<file path="src/rtl/ex_stage.sv">
// Execute stage: ALU ops plus an iterative shift-add multiply, registered into the EX/MEM boundary.
// Latency: 1 edge for single-cycle ops; MUL result appears DATA_W+1 edges after its launch edge.
// Backpressure: stall holds ID/EX and earlier stages while a multiply launches or is busy; flush squashes.
// Optional operand forwarding (EX/MEM result and writeback bypass) is enabled by defining EX_FWD_EN.
module ex_stage #(
    parameter int DATA_W = 32,
    parameter int RD_W   = 6,
    parameter int IMM_W  = 16
) (
    input  logic              clock,
    input  logic              rst_n,
    input  logic              in_valid,
    input  logic [3:0]        ex_ctrl,
    input  logic [6:0]        mem_ctrl,
    input  logic [DATA_W-1:0] rd1,
    input  logic [DATA_W-1:0] rd2,
    input  logic [RD_W-1:0]   rd_addr,
    input  logic [IMM_W-1:0]  imm,
    input  logic              flush,
`ifdef EX_FWD_EN
    input  logic [RD_W-1:0]   rs_a,
    input  logic [RD_W-1:0]   rs_b,
    input  logic [RD_W-1:0]   wb_rd,
    input  logic              wb_we,
    input  logic [DATA_W-1:0] wb_data,
`endif
    output logic              stall,
    output logic              out_valid,
    output logic [DATA_W-1:0] out_alu,
    output logic [DATA_W-1:0] out_store,
    output logic [RD_W-1:0]   out_rd,
    output logic [6:0]        out_mem,
    output logic              out_zero,
    output logic              out_neg
);

    localparam int CNT_W = $clog2(DATA_W + 1);

    localparam logic [2:0] OP_ADD   = 3'b000;
    localparam logic [2:0] OP_SUB   = 3'b001;
    localparam logic [2:0] OP_AND   = 3'b010;
    localparam logic [2:0] OP_OR    = 3'b011;
    localparam logic [2:0] OP_XOR   = 3'b100;
    localparam logic [2:0] OP_PASSB = 3'b101;
    localparam logic [2:0] OP_MUL   = 3'b110;
    localparam logic [2:0] OP_SLT   = 3'b111;

    typedef enum logic [1:0] {
        IDLE = 2'd0,
        BUSY = 2'd1,
        DONE = 2'd2
    } state_t;

    state_t state_q, state_d;

    logic [DATA_W-1:0] opa_raw;
    logic [DATA_W-1:0] opb_raw;
    logic [DATA_W-1:0] opb;
    logic [DATA_W-1:0] imm_ext;
    logic [DATA_W-1:0] alu_res;
    logic [2:0]        op;
    logic              alu_src;
    logic              is_mul;
    logic              launch;
    logic              single;

    // Multiply working state, captured at launch so held upstream inputs are ignored
    logic [DATA_W-1:0] mul_acc;
    logic [DATA_W-1:0] mul_mcand;
    logic [DATA_W-1:0] mul_mplier;
    logic [DATA_W-1:0] mul_store;
    logic [RD_W-1:0]   mul_rd;
    logic [6:0]        mul_mem;
    logic [CNT_W-1:0]  mul_cnt;

    assign op      = ex_ctrl[2:0];
    assign alu_src = ex_ctrl[3];
    assign is_mul  = (op == OP_MUL);
    assign imm_ext = {{(DATA_W-IMM_W){imm[IMM_W-1]}}, imm};

`ifdef EX_FWD_EN
    // Operand bypass: own registered result beats writeback; register 0 is never forwarded
    always_comb begin
        opa_raw = rd1;
        opb_raw = rd2;
        if (out_valid && (out_rd == rs_a) && (out_rd != '0)) begin
            opa_raw = out_alu;
        end else if (wb_we && (wb_rd == rs_a) && (wb_rd != '0)) begin
            opa_raw = wb_data;
        end
        if (out_valid && (out_rd == rs_b) && (out_rd != '0)) begin
            opb_raw = out_alu;
        end else if (wb_we && (wb_rd == rs_b) && (wb_rd != '0)) begin
            opb_raw = wb_data;
        end
    end
`else
    assign opa_raw = rd1;
    assign opb_raw = rd2;
`endif

    assign opb = alu_src ? imm_ext : opb_raw;

    // Single-cycle ALU; MUL is handled by the iterative datapath
    always_comb begin
        alu_res = '0;
        case (op)
            OP_ADD:   alu_res = opa_raw + opb;
            OP_SUB:   alu_res = opa_raw - opb;
            OP_AND:   alu_res = opa_raw & opb;
            OP_OR:    alu_res = opa_raw | opb;
            OP_XOR:   alu_res = opa_raw ^ opb;
            OP_PASSB: alu_res = opb;
            OP_SLT:   alu_res = {{(DATA_W-1){1'b0}}, ($signed(opa_raw) < $signed(opb))};
            default:  alu_res = '0;
        endcase
    end

    assign launch = (state_q == IDLE) && in_valid && is_mul && !flush;
    assign single = (state_q == IDLE) && in_valid && !is_mul && !flush;

    // Stall covers the launch cycle and every BUSY cycle; DONE lets upstream advance
    assign stall = rst_n && (((state_q == IDLE) && in_valid && is_mul) || (state_q == BUSY));

    // FSM state register
    always_ff @(posedge clock or negedge rst_n) begin
        if (!rst_n) begin
            state_q <= IDLE;
        end else begin
            state_q <= state_d;
        end
    end

    // FSM next state; flush aborts anything in flight
    always_comb begin
        state_d = state_q;
        case (state_q)
            IDLE: if (launch) state_d = BUSY;
            BUSY: if (mul_cnt == CNT_W'(DATA_W - 1)) state_d = DONE;
            DONE: state_d = IDLE;
            default: state_d = IDLE;
        endcase
        if (flush) state_d = IDLE;
    end

    // Datapath: EX/MEM outputs and multiply shift-add steps
    always_ff @(posedge clock or negedge rst_n) begin
        if (!rst_n) begin
            out_valid  <= 1'b0;
            out_alu    <= '0;
            out_store  <= '0;
            out_rd     <= '0;
            out_mem    <= '0;
            out_zero   <= 1'b0;
            out_neg    <= 1'b0;
            mul_acc    <= '0;
            mul_mcand  <= '0;
            mul_mplier <= '0;
            mul_store  <= '0;
            mul_rd     <= '0;
            mul_mem    <= '0;
            mul_cnt    <= '0;
        end else if (flush) begin
            out_valid <= 1'b0;
        end else begin
            case (state_q)
                IDLE: begin
                    if (single) begin
                        out_valid <= 1'b1;
                        out_alu   <= alu_res;
                        out_store <= opb_raw;
                        out_rd    <= rd_addr;
                        out_mem   <= mem_ctrl;
                        out_zero  <= (alu_res == '0);
                        out_neg   <= alu_res[DATA_W-1];
                    end else begin
                        out_valid <= 1'b0;
                    end
                    if (launch) begin
                        mul_acc    <= '0;
                        mul_mcand  <= opa_raw;
                        mul_mplier <= opb;
                        mul_store  <= opb_raw;
                        mul_rd     <= rd_addr;
                        mul_mem    <= mem_ctrl;
                        mul_cnt    <= '0;
                    end
                end
                BUSY: begin
                    out_valid  <= 1'b0;
                    if (mul_mplier[0]) mul_acc <= mul_acc + mul_mcand;
                    mul_mcand  <= mul_mcand << 1;
                    mul_mplier <= mul_mplier >> 1;
                    mul_cnt    <= mul_cnt + CNT_W'(1);
                end
                DONE: begin
                    out_valid <= 1'b1;
                    out_alu   <= mul_acc;
                    out_store <= mul_store;
                    out_rd    <= mul_rd;
                    out_mem   <= mul_mem;
                    out_zero  <= (mul_acc == '0);
                    out_neg   <= mul_acc[DATA_W-1];
                end
                default: out_valid <= 1'b0;
            endcase
        end
    end

endmodule

</file>
<file path="config.mk">
export PLATFORM = asap7
export DESIGN_NAME = ex_stage
export DESIGN_NICKNAME = d
export VERILOG_FILES = /design/src/rtl/ex_stage.sv
export SDC_FILE = /design/constraint.sdc
export NUM_CORES = 1
export LEC_CHECK = 0
export ABC_CLOCK_PERIOD_IN_PS = 430
export BUFFER_PORTS_ARGS = -buffer_cell BUFx4_ASAP7_75t_R
export CELL_PAD_IN_SITES_DETAIL_PLACEMENT = 0
export CELL_PAD_IN_SITES_GLOBAL_PLACEMENT = 1
export CORE_UTILIZATION = 44
export CORNER = BC
export CTS_CLUSTER_DIAMETER = 10
export DETAILED_ROUTE_END_ITERATION = 7
export MAX_ROUTING_LAYER = M5
export PLACE_DENSITY_LB_ADDON = 0.3
export REMOVE_ABC_BUFFERS = 1
export SETUP_SLACK_MARGIN = 15.0
export SYNTH_ARGS = -nofsm -noshare
export SYNTH_HDL_FRONTEND = slang
export SYNTH_SLANG_ARGS = --single-unit
</file>
<file path="constraint.sdc">
# times in ps, capacitances in fF
create_clock -name clock -period 430 [get_ports clock]
set_clock_uncertainty 15 [all_clocks]
set_input_delay 43 -clock clock [delete_from_list [all_inputs] [get_ports clock]]
set_output_delay 43 -clock clock [all_outputs]
set_load 0.5 [all_outputs]
</file>
==> results of run 1 <==
[logic make-up after synthesis]
| group | after synthesis | synth area share |
|---|---|---|
| AO/OA/AOI/OAI | 875 | 0.324 |
| XOR/XNOR | 129 | 0.0669 |
| AND/OR/NAND/NOR | 707 | 0.210 |
| buffers and inverters | 422 | 0.0804 |
| adder cells (fa/ha/maj) | 89 | 0.0385 |
| flip-flops | 228 | 0.280 |
| other | 1 | 0.000141 |
[metal layers]
metal	share of wire	vias to the layer above	routed length [um]	global-route usage
M1	-	9716	-	-
M7	0	-	0	-
M3	0.49	1814	4500	0.268
M5	0.027	0	244	0.0229
M4	0.11	213	998	0.0266
M2	0.37	15100	3370	0.310
M6	0	0	0	-
[power by group through the flow]
stage | Clock, W | Combinational, W | Sequential, W
floorplan | 0 | 0.00156 | 0.00118
global placement | 0 | 0.00200 | 0.00120
detailed placement | 0 | 0.00202 | 0.00121
CTS | 0.000821 | 0.00208 | 0.00120
global route | 0.000848 | 0.00217 | 0.00121
finish | 0.000813 | 0.00210 | 0.00120
[cell type report]
| type | count | area share |
|---|---|---|
| multi-input cells | 1800 | 0.532 |
| clock buffers | 25 | 0.0178 |
| inverters | 233 | 0.0275 |
| tie cells | 228 | 0.0268 |
| well taps | 243 | 0.0190 |
| flip-flops and latches | 228 | 0.232 |
| repair buffers | 579 | 0.141 |
| clock inverters | 9 | 0.00474 |
[cells in the final DEF, fill, tap and decap left out, types with 121 or more instances in the layout]
master	count
AO21x1	265
BUFx3	238
INVx1	230
DFFASRHQNx1	228
TIEHIx1	228
BUFx4	180
OA211x2	178
NAND2x1	155
BUFx2	143
AND2x2	124
OA21x2	121
[registers in the layout (all words and copies together) (netlist names)]
name	flops
mul_cnt	6
out_store	32
out_alu	32
mul_store	32
mul_acc	32
state_q	2
mul_rd	6
mul_mcand	32
out_rd	6
out_valid	1
out_mem	7
out_zero	1
mul_mem	7
mul_mplier	32
[stage by stage]
stage / setup slack, ps / hold WS, ps / power [W] / util / instance area, um^2
after floorplan: -329 / 11.1 / 0.00274 / - / 304
after global placement: -9.83 / 24.1 / 0.00321 / 0.511 / 354
after detailed placement: -12.2 / 24.4 / 0.00323 / 0.511 / 354
after CTS: 29.9 / 0.221 / 0.00410 / 0.537 / 372
after global routing: 21.2 / 0.454 / 0.00423 / 0.537 / 372
final: 30.7 / -0.695 / 0.00411 / 0.537 / 372
[worst max-delay path, delay by kind of cell, from the launching register on]
kind,cells,cell delay [ps]
AO/OA/AOI/OAI,1,35
buffers and inverters,4,107
flip-flops,1,49
AND/OR/NAND/NOR,1,65
[worst max-delay path by stage]
| stage | startpoint | to | slack (ps) | cells after the start |
|---|---|---|---|---|
| 6_report | state_q[0]$_DFFE_PN0P_ | stall | 31 | 6 |
| 5_1_grt | state_q[0]$_DFFE_PN0P_ | stall | 21 | 6 |
| 4_1_cts | state_q[0]$_DFFE_PN0P_ | stall | 30 | 6 |
| 3_5_place_dp | ex_ctrl[3] | out_zero$_DFFE_PN0P_ | -12 | 17 |
| 3_3_place_gp | ex_ctrl[3] | out_zero$_DFFE_PN0P_ | -10 | 17 |
| 2_1_floorplan | state_q[0]$_DFFE_PN0P_ | mul_acc[0]$_DFFE_PN0P_ | -329 | 6 |
[repair_timing]
item	CTS	global route
hold endpoints to repair	201	0
hold buffers	141	0
setup endpoints to repair	0	0
resized for setup	0	0
==> flow_summary.ini, run 1 <==
[status]
status = complete, but fails checks
violations = hold timing

[finish]
final-seq-area_um2 = 86.4
diodes = 0
multi_input_area_um2 = 198
area_growth_pct = 20.5
nets = 3193
drive_gt1_frac = 0.442
fillers = 3768
final_cells = 3345

[clocking]
worstSkewPairLatency_ps = 71
cts_buffers = 19
cts-root-buf = BUFx8
cts_sinks = 228
clk_path_buf_depth = 3
path_clk_slew_ps = 13
htreeDepth = 1
post-cts-setup-buffers = 0
cts_tree = built

[drt]
dr.pass1.iters = 5
vias_per_cell = 8.02
first_iter_violations = 649
wirelength_um = 9110
antenna_left = 0
drc = 0
wl_per_cell_um = 2.72
vias = 26800

[die]
die_h_um = 28.5
row_count = 97
num_io_pins = 182
die_width_um = 28.5
die-area_um2 = 813
initial_core_util = 0.446
core_um2 = 693

[power_and_ir_drop]
p_sw_frac = 0.373
power_density_mw_per_mm2 = 11000
pwr-share-comb = 0.510
p_leak_nw = 225
ir_drop_uv = 5220
pwr-share-seq = 0.292
p_sw_w = 0.00153
p_int_w = 0.00258
clkPwrFrac = 0.198

[synth]
synth_seq_cells = 228
synth_area_leaders = DFFASRHQNx1 28%, AO21x1 7.6%, OA211x2 6.7%, XNOR2x2 4.5%, NAND2x1 4.4%
synth_top_area_frac = 0.280
async_flop_share = 1.00
synth_area_um2 = 309
synth_most_common_cell = AO21x1
syn_area_per_cell_um2 = 0.126
ys_types = 52
yosys-top-cells-count = 267 x AO21x1, 231 x INVx1, 228 x DFFASRHQNx1
yosys.area.top_type = DFFASRHQNx1
synth-main-ff-cell = DFFASRHQNx1
ys_warn_count = 1
yosysSeqAreaShare = 0.280
syn_inst = 2451

[timing]
maxSlewHeadroom = 0.0527
rsz0062_at_grt = false
final_max_slew_viol_count = 0
tightestPinTransition_ps = 303
tns_ps = 0
min_period_over_period = 0.929
final_hold_viol_count = 1
setup_viol = 0
fin_crit_ps = 399
worst_hold_slack_ps = -0.695
max_freq_mhz = 2500

[global_routing]
grt_overflow = 0
grt_pass1_vias = 23700
grt_max_degree = 94
grt_pass1_wl_um = 13500
grt.total_usage = 0.168

[worst_setup_path]
path_cells = BUFx3, INVx1, BUFx3, AND2x2, OA21x2, BUFx4
critPathKind = register to primary output
rr_endpoint = mul_acc[30]$_DFFE_PN0P_
critical_path.max_stage_delay_ps = 65
cp_max_fo = 36
cp_slowest_cell = AND2x2
cp_data_required_time_ps = 372
crit_top_cell = BUFx3
timing.rr.start = mul_acc[1]$_DFFE_PN0P_
crit_arrival_ps = 341
reg2regPathDepth = 15
cp-start-kind = register
crit_path_end_kind = primary output
r2r_slack_ps = 37

[job]
drv_cap = 0

[placed_design]
port-buffer-count = 181
finalWeightedCongestion = 0.757
dpl.cell_count = 3170
place.detailed.hpwl_um = 6910

[hold_path]
min_path_type = primary input to async pin
No activity file was read; power rests on OpenSTA's default activity.
==> inputs of run 2 (changes only) <==
Settings changed: ABC_AREA from default to 1.
==> run 2 against run 1 <==
Net effect:
- critical endpoint is now out_zero$_DFFE_PN0P_
- worst setup slack improved by 41 ps
- the flow now finishes without violations
- sequential power fell by 4%
- core utilization fell by 2.1 points
==> flow_summary.ini, run 2 <==
[status]
status = completed

[die]
initial_core_util = 0.445
row_count = 98
die_width_um = 28.7
core_um2 = 706
die-area_um2 = 825
die_h_um = 28.7
num_io_pins = 182

[synth]
synth_top_area_frac = 0.275
ys_warn_count = 1
synth_comb_area_leader = compound AO/OA/AOI/OAI gates
yosys.area_share.simple = 0.257
synthAdderAreaFrac = 0.00696
async_flop_share = 1.00
yosysSeqAreaShare = 0.275
synth_most_common_cell = INVx1
synth_compound_area_frac = 0.340
ys_types = 42
synth_seq_cells = 228
yosys-top-cells-count = 408 x INVx1, 320 x NOR2x1, 297 x AO21x1
syn_area_per_cell_um2 = 0.118
yosys.area.top_type = DFFASRHQNx1
synth_area_um2 = 314
syn_inst = 2664
synth_xor_area_frac = 0.0276
synth_area_leaders = DFFASRHQNx1 27%, AOI21x1 9.2%, NOR2x1 8.9%, AO21x1 8.3%, NAND2x1 7.9%
synth-main-ff-cell = DFFASRHQNx1

[finish]
diodes = 0
stdcell_area_um2 = 365
nets = 3274
fillers = 3913
layout_commonest_cell = INVx1
final-seq-area_um2 = 86.4
finish.utilization = 0.517
multi_input_area_um2 = 199
final_cell_mix = 404 x INVx1, 319 x NOR2x1, 297 x AO21x1
drive_gt1_frac = 0.248
area_growth_pct = 16.0

[timing]
setup_viol = 0
tightestPinTransition_ps = 204
fin_crit_ps = 358
final_hold_viol_count = 0
rsz0062_at_grt = false
min_period_over_period = 0.833
final_max_slew_viol_count = 0
tns_ps = 0
max_freq_mhz = 2790
maxSlewHeadroom = 0.362
fin_ws_ps = 71.9

[drt]
dr.pass1.iters = 4
drc = 0
vias_per_cell = 7.58
antenna_left = 0
vias = 26000
first_iter_violations = 446
wl_per_cell_um = 2.64
wirelength_um = 9070

[global_routing]
grt_overflow = 0
grt_pass1_vias = 23600
grt.total_usage = 0.169
grt_pass1_wl_um = 13500
grt_max_degree = 60

[clocking]
cts.repair.resized = 0
worstSkewPairLatency_ps = 72
htreeDepth = 1
path_clk_slew_ps = 16
cts_tree = built
cts-root-buf = BUFx8
clk_path_buf_depth = 3
hold_buffers = 154
cts_sinks = 228
cts_buffers = 19
post-cts-setup-buffers = 0

[worst_setup_path]
cp-start-kind = primary input
critPathKind = primary input to register
crit_path_end_kind = register
cp_top_family = simple AND/OR/NAND/NOR gates
crit_arrival_ps = 404
r2r_slack_ps = 83
cp_slowest_cell = XOR2x2
critical_path.max_stage_delay_ps = 36
cp_max_fo = 25
path_buf_inv = 3
crit_top_cell = NAND2x1
path_cells = BUFx4, INVx8, BUFx6f, NAND2x2, NAND2x2, XOR2x2, NAND2x1, NOR2x2, AND2x2, NAND2x1, NAND2x1, NAND2x1, NAND2x1, AND2x2, OAI21x1, NOR2x1, NAND3x1, NOR2x1, NAND2x1, AOI21x1
cp_data_required_time_ps = 476

[placed_design]
finalWeightedCongestion = 0.730
place_ws_ps = 11.5
dpl_cell_area_um2 = 344
port-buffer-count = 181
place.detailed.hpwl_um = 7000

[power_and_ir_drop]
pwr-share-seq = 0.320
p_sw_w = 0.00145
ir_drop_uv = 6320
pwr-share-comb = 0.458
p_leak_nw = 198
clkPwrFrac = 0.222
power_density_mw_per_mm2 = 9830
p_sw_frac = 0.405
p_int_w = 0.00213

[job]
drv_cap = 0

[hold_path]
min_path_type = primary input to register
-- run 2: power groups by stage --
| stage | clock, W | combinational [W] | sequential, W |
|---|---|---|---|
| floorplan | 0 | 0.00125 | 0.00113 |
| global placement | 0 | 0.00156 | 0.00116 |
| detailed placement | 0 | 0.00157 | 0.00116 |
| CTS | 0.000804 | 0.00163 | 0.00115 |
| global route | 0.000829 | 0.00171 | 0.00116 |
| finish | 0.000796 | 0.00164 | 0.00115 |
-- run 2: per-layer routing --
metal	global-route usage	routed length [um]
M7	-	0
M6	-	0
M4	0.0318	1010
M3	0.269	4460
M2	0.309	3350
M5	0.0213	245
-- run 2: metrics by stage --
step / power (W) / hold WS (ps) / cells
final: 0.00358 / 2.16 / 3429
after global routing: 0.00370 / 1.10 / 3429
after CTS: 0.00358 / 0.295 / 3429
after detailed placement: 0.00273 / 23.4 / 3241
after global placement: 0.00271 / 23.0 / 3241
after floorplan: 0.00238 / 11.1 / 2769
-- run 2: path summary, 6_finish.rpt --
path / startpoint / end / cells after the start
max in group asynchronous: rst_n / mul_mcand[1]$_DFFE_PN0P_ / 6
min in group asynchronous: rst_n / mul_mplier[15]$_DFFE_PN0P_ / 5
min reg2reg: out_alu[30]$_DFFE_PN0P_ / out_alu[30]$_DFFE_PN0P_ / 1
max reg2reg: mul_acc[1]$_DFFE_PN0P_ / mul_acc[30]$_DFFE_PN0P_ / 18
max: ex_ctrl[3] / out_zero$_DFFE_PN0P_ / 20
min: rd2[12] / mul_store[12]$_DFFE_PN0P_ / 4
-- run 2: final cells by class --
class	count	share of cell area
Inverter	424	0.0520
Multi-Input combinational cell	1889	0.545
Tie cell	228	0.0274
Sequential cell	228	0.237
Clock inverter	13	0.00808
Clock buffer	21	0.0165
Timing Repair Buffer	380	0.0947
Tap cell	246	0.0197
-- run 2: cell families (layout without fill, tap and decap cells) --
logic type                 count (synthesis)  in the layout
AOI/OAI and AO/OA                        973            973
xor gates and xnor gates                  54             54
adders and majority gates                 15             15
buffers and inverters                    546            838
DFF                                      228            228
other                                      1            228
and+or+nand+nor                          847            847
-- run 2: worst register-to-register path, delay by kind of cell (launching register included) --
family | cells | stage delay (ps)
flip-flops | 1 | 58
adder cells (fa/ha/maj) | 1 | 19
AND/OR/NAND/NOR | 9 | 122
AO/OA/AOI/OAI | 4 | 64
buffers and inverters | 4 | 50
==> inputs of run 3 (changes only) <==
Settings changed: ABC_CLOCK_PERIOD_IN_PS 430 to 325.
Clock period 430 ps to 325 ps, I/O delays scaled along.
==> run 3 against run 2 <==
Net effect:
- clock-buffer cell count unchanged
- non-clock buffer count up 468
- cell area up 12%
- critical path type is now register to register
- final cell count up 14%
- total power up 41%
- critical endpoint is now mul_acc[22]$_DFFE_PN0P_
- highest routed layer unchanged
- worst setup slack worse by 59 ps
- critical path depth down 2
- sequential power up 30%
- global-route usage up 0.88 points
- die area unchanged
==> flow_summary.ini, run 3 (synthesized netlist as in run 2, its figures left out) <==
[drt]
dr_wl_m3_um = 4760
wl_m2_um = 3360
m4WireLength_um = 1200
vias_per_cell = 7.26
wirelength_um = 9580
dr.pass1.iters = 5
vias = 28300
drc = 0
wl_per_cell_um = 2.46
antenna_left = 0
first_iter_violations = 508

[timing]
final_hold_viol_count = 0
setup_viol = 0
min_period_over_period = 0.962
maxSlewHeadroom = 0.280
final_max_slew_viol_count = 0
rsz0062_at_grt = true
tightestPinTransition_ps = 230
max_freq_mhz = 3200
fin_crit_ps = 313

[power_and_ir_drop]
ir_drop_uv = 6960
p_leak_nw = 239
power_w = 0.00506
power_density_mw_per_mm2 = 12400

[hold_path]
min_path_type = primary input to register

[finish]
stdcell_area_um2 = 407
diodes = 0
area_growth_pct = 29.5
layout_commonest_cell = BUFx3
drive_gt1_frac = 0.352
nets = 3742
final_cell_mix = 447 x BUFx3, 395 x INVx1, 311 x NOR2x1

[die]
die-area_um2 = 825
core_um2 = 706
initial_core_util = 0.445
row_count = 98
die_width_um = 28.7
num_io_pins = 182
die_h_um = 28.7

[clocking]
worstSkewPairLatency_ps = 72
cts_sinks = 228
cts_tree = built
path_clk_slew_ps = 13
clk_path_buf_depth = 3
htreeDepth = 1
cts_buffers = 19
cts-root-buf = BUFx8

[worst_setup_path]
cp-start-kind = register
crit_arrival_ps = 348
cp_max_fo = 3
crit_path_end_kind = register
cp_data_required_time_ps = 360
critPathKind = register to register

[placed_design]
dpl_cell_area_um2 = 380
finalWeightedCongestion = 0.740
place.detailed.hpwl_um = 7630
port-buffer-count = 181

[status]
status = completed

[global_routing]
grt_max_degree = 58
grt_overflow = 0
grt.total_usage = 0.178
grt_pass1_vias = 25400
grt_pass1_wl_um = 14300

[job]
drv_cap = 0
-- run 3: metrics by stage --
stage	setup WS [ps]	TNS (ps)	util	hold WS [ps]	std cells
2_1_floorplan	-571	-92300	-	0.597	2769
3_3_place_gp	-53.8	-915	0.538	22.9	3638
3_5_place_dp	-54.9	-999	0.538	23.3	3638
4_1_cts	7.76	0	0.571	0.223	3867
5_1_grt	-1.24	-1.24	0.577	0.947	3896
6_report	12.5	0	0.577	4.09	3896
-- run 3: final timing paths --
kind                                          from                        end  slack [ps]  cells past startpoint
setup / recovery            mul_acc[0]$_DFFE_PN0P_    mul_acc[22]$_DFFE_PN0P_          12                     18
hold / removal                             rd2[26]  mul_store[26]$_DFFE_PN0P_           4                      5
setup reg to reg            mul_acc[0]$_DFFE_PN0P_    mul_acc[22]$_DFFE_PN0P_          12                     18
hold reg to reg            out_alu[11]$_DFFE_PN0P_    out_alu[11]$_DFFE_PN0P_          23                      1
max in group asynchronous                    rst_n    mul_acc[23]$_DFFE_PN0P_         195                      5
min in group asynchronous                    rst_n   mul_store[3]$_DFFE_PN0P_           9                      5
-- run 3: layout make-up --
class,instances,area (um^2)
inverters,424,19.3
well taps,246,7.17
repair buffers,848,76.5
clock buffers,21,6.01
flip-flops and latches,228,86.4
fillers,3903,299
multi-input cells,1889,200
clock inverters,12,2.22
tie cells,228,9.97
-- run 3: worst max-delay path: stages, from the launching register on --
cell and delay, ps:
DFFASRHQNx1 46, NOR2x1 19, FAx1 16, INVx1 13, NAND2x1 10, AO22x2 23
INVx2 8, AND3x1 17, INVx1 5, AND2x2 16, NOR2x1 9, NOR2x1 11
NOR2x1 13, BUFx3 15, NOR2x1 8, INVx2 10, AOI21x1 10, AO21x1 18
OAI22x1 9
-- run 3: what timing repair did --
item,CTS,global route
cloned,0,1
endpoints found under the setup margin,7,17
pin swaps,22,58
endpoints found under the hold margin,171,0
setup buffers,12,28
hold buffers,184,0
gates resized for setup,9,37
-- run 3: where the power goes --
part	switching, W	internal, W	total (W)
registers	0.000228	0.00127	0.00149
clock network	0.000489	0.000555	0.00104
logic	0.00128	0.00124	0.00252
total	0.00200	0.00306	0.00506
-- run 3: routing by layer --
metal	vias to the layer above	global-route usage	part of all wire
M1	10500	-	-
M2	15700	0.321	0.35
M3	1876	0.286	0.50
M4	220	0.0340	0.13
M5	0	0.0224	0.027
M6	0	-	0
M7	-	-	0
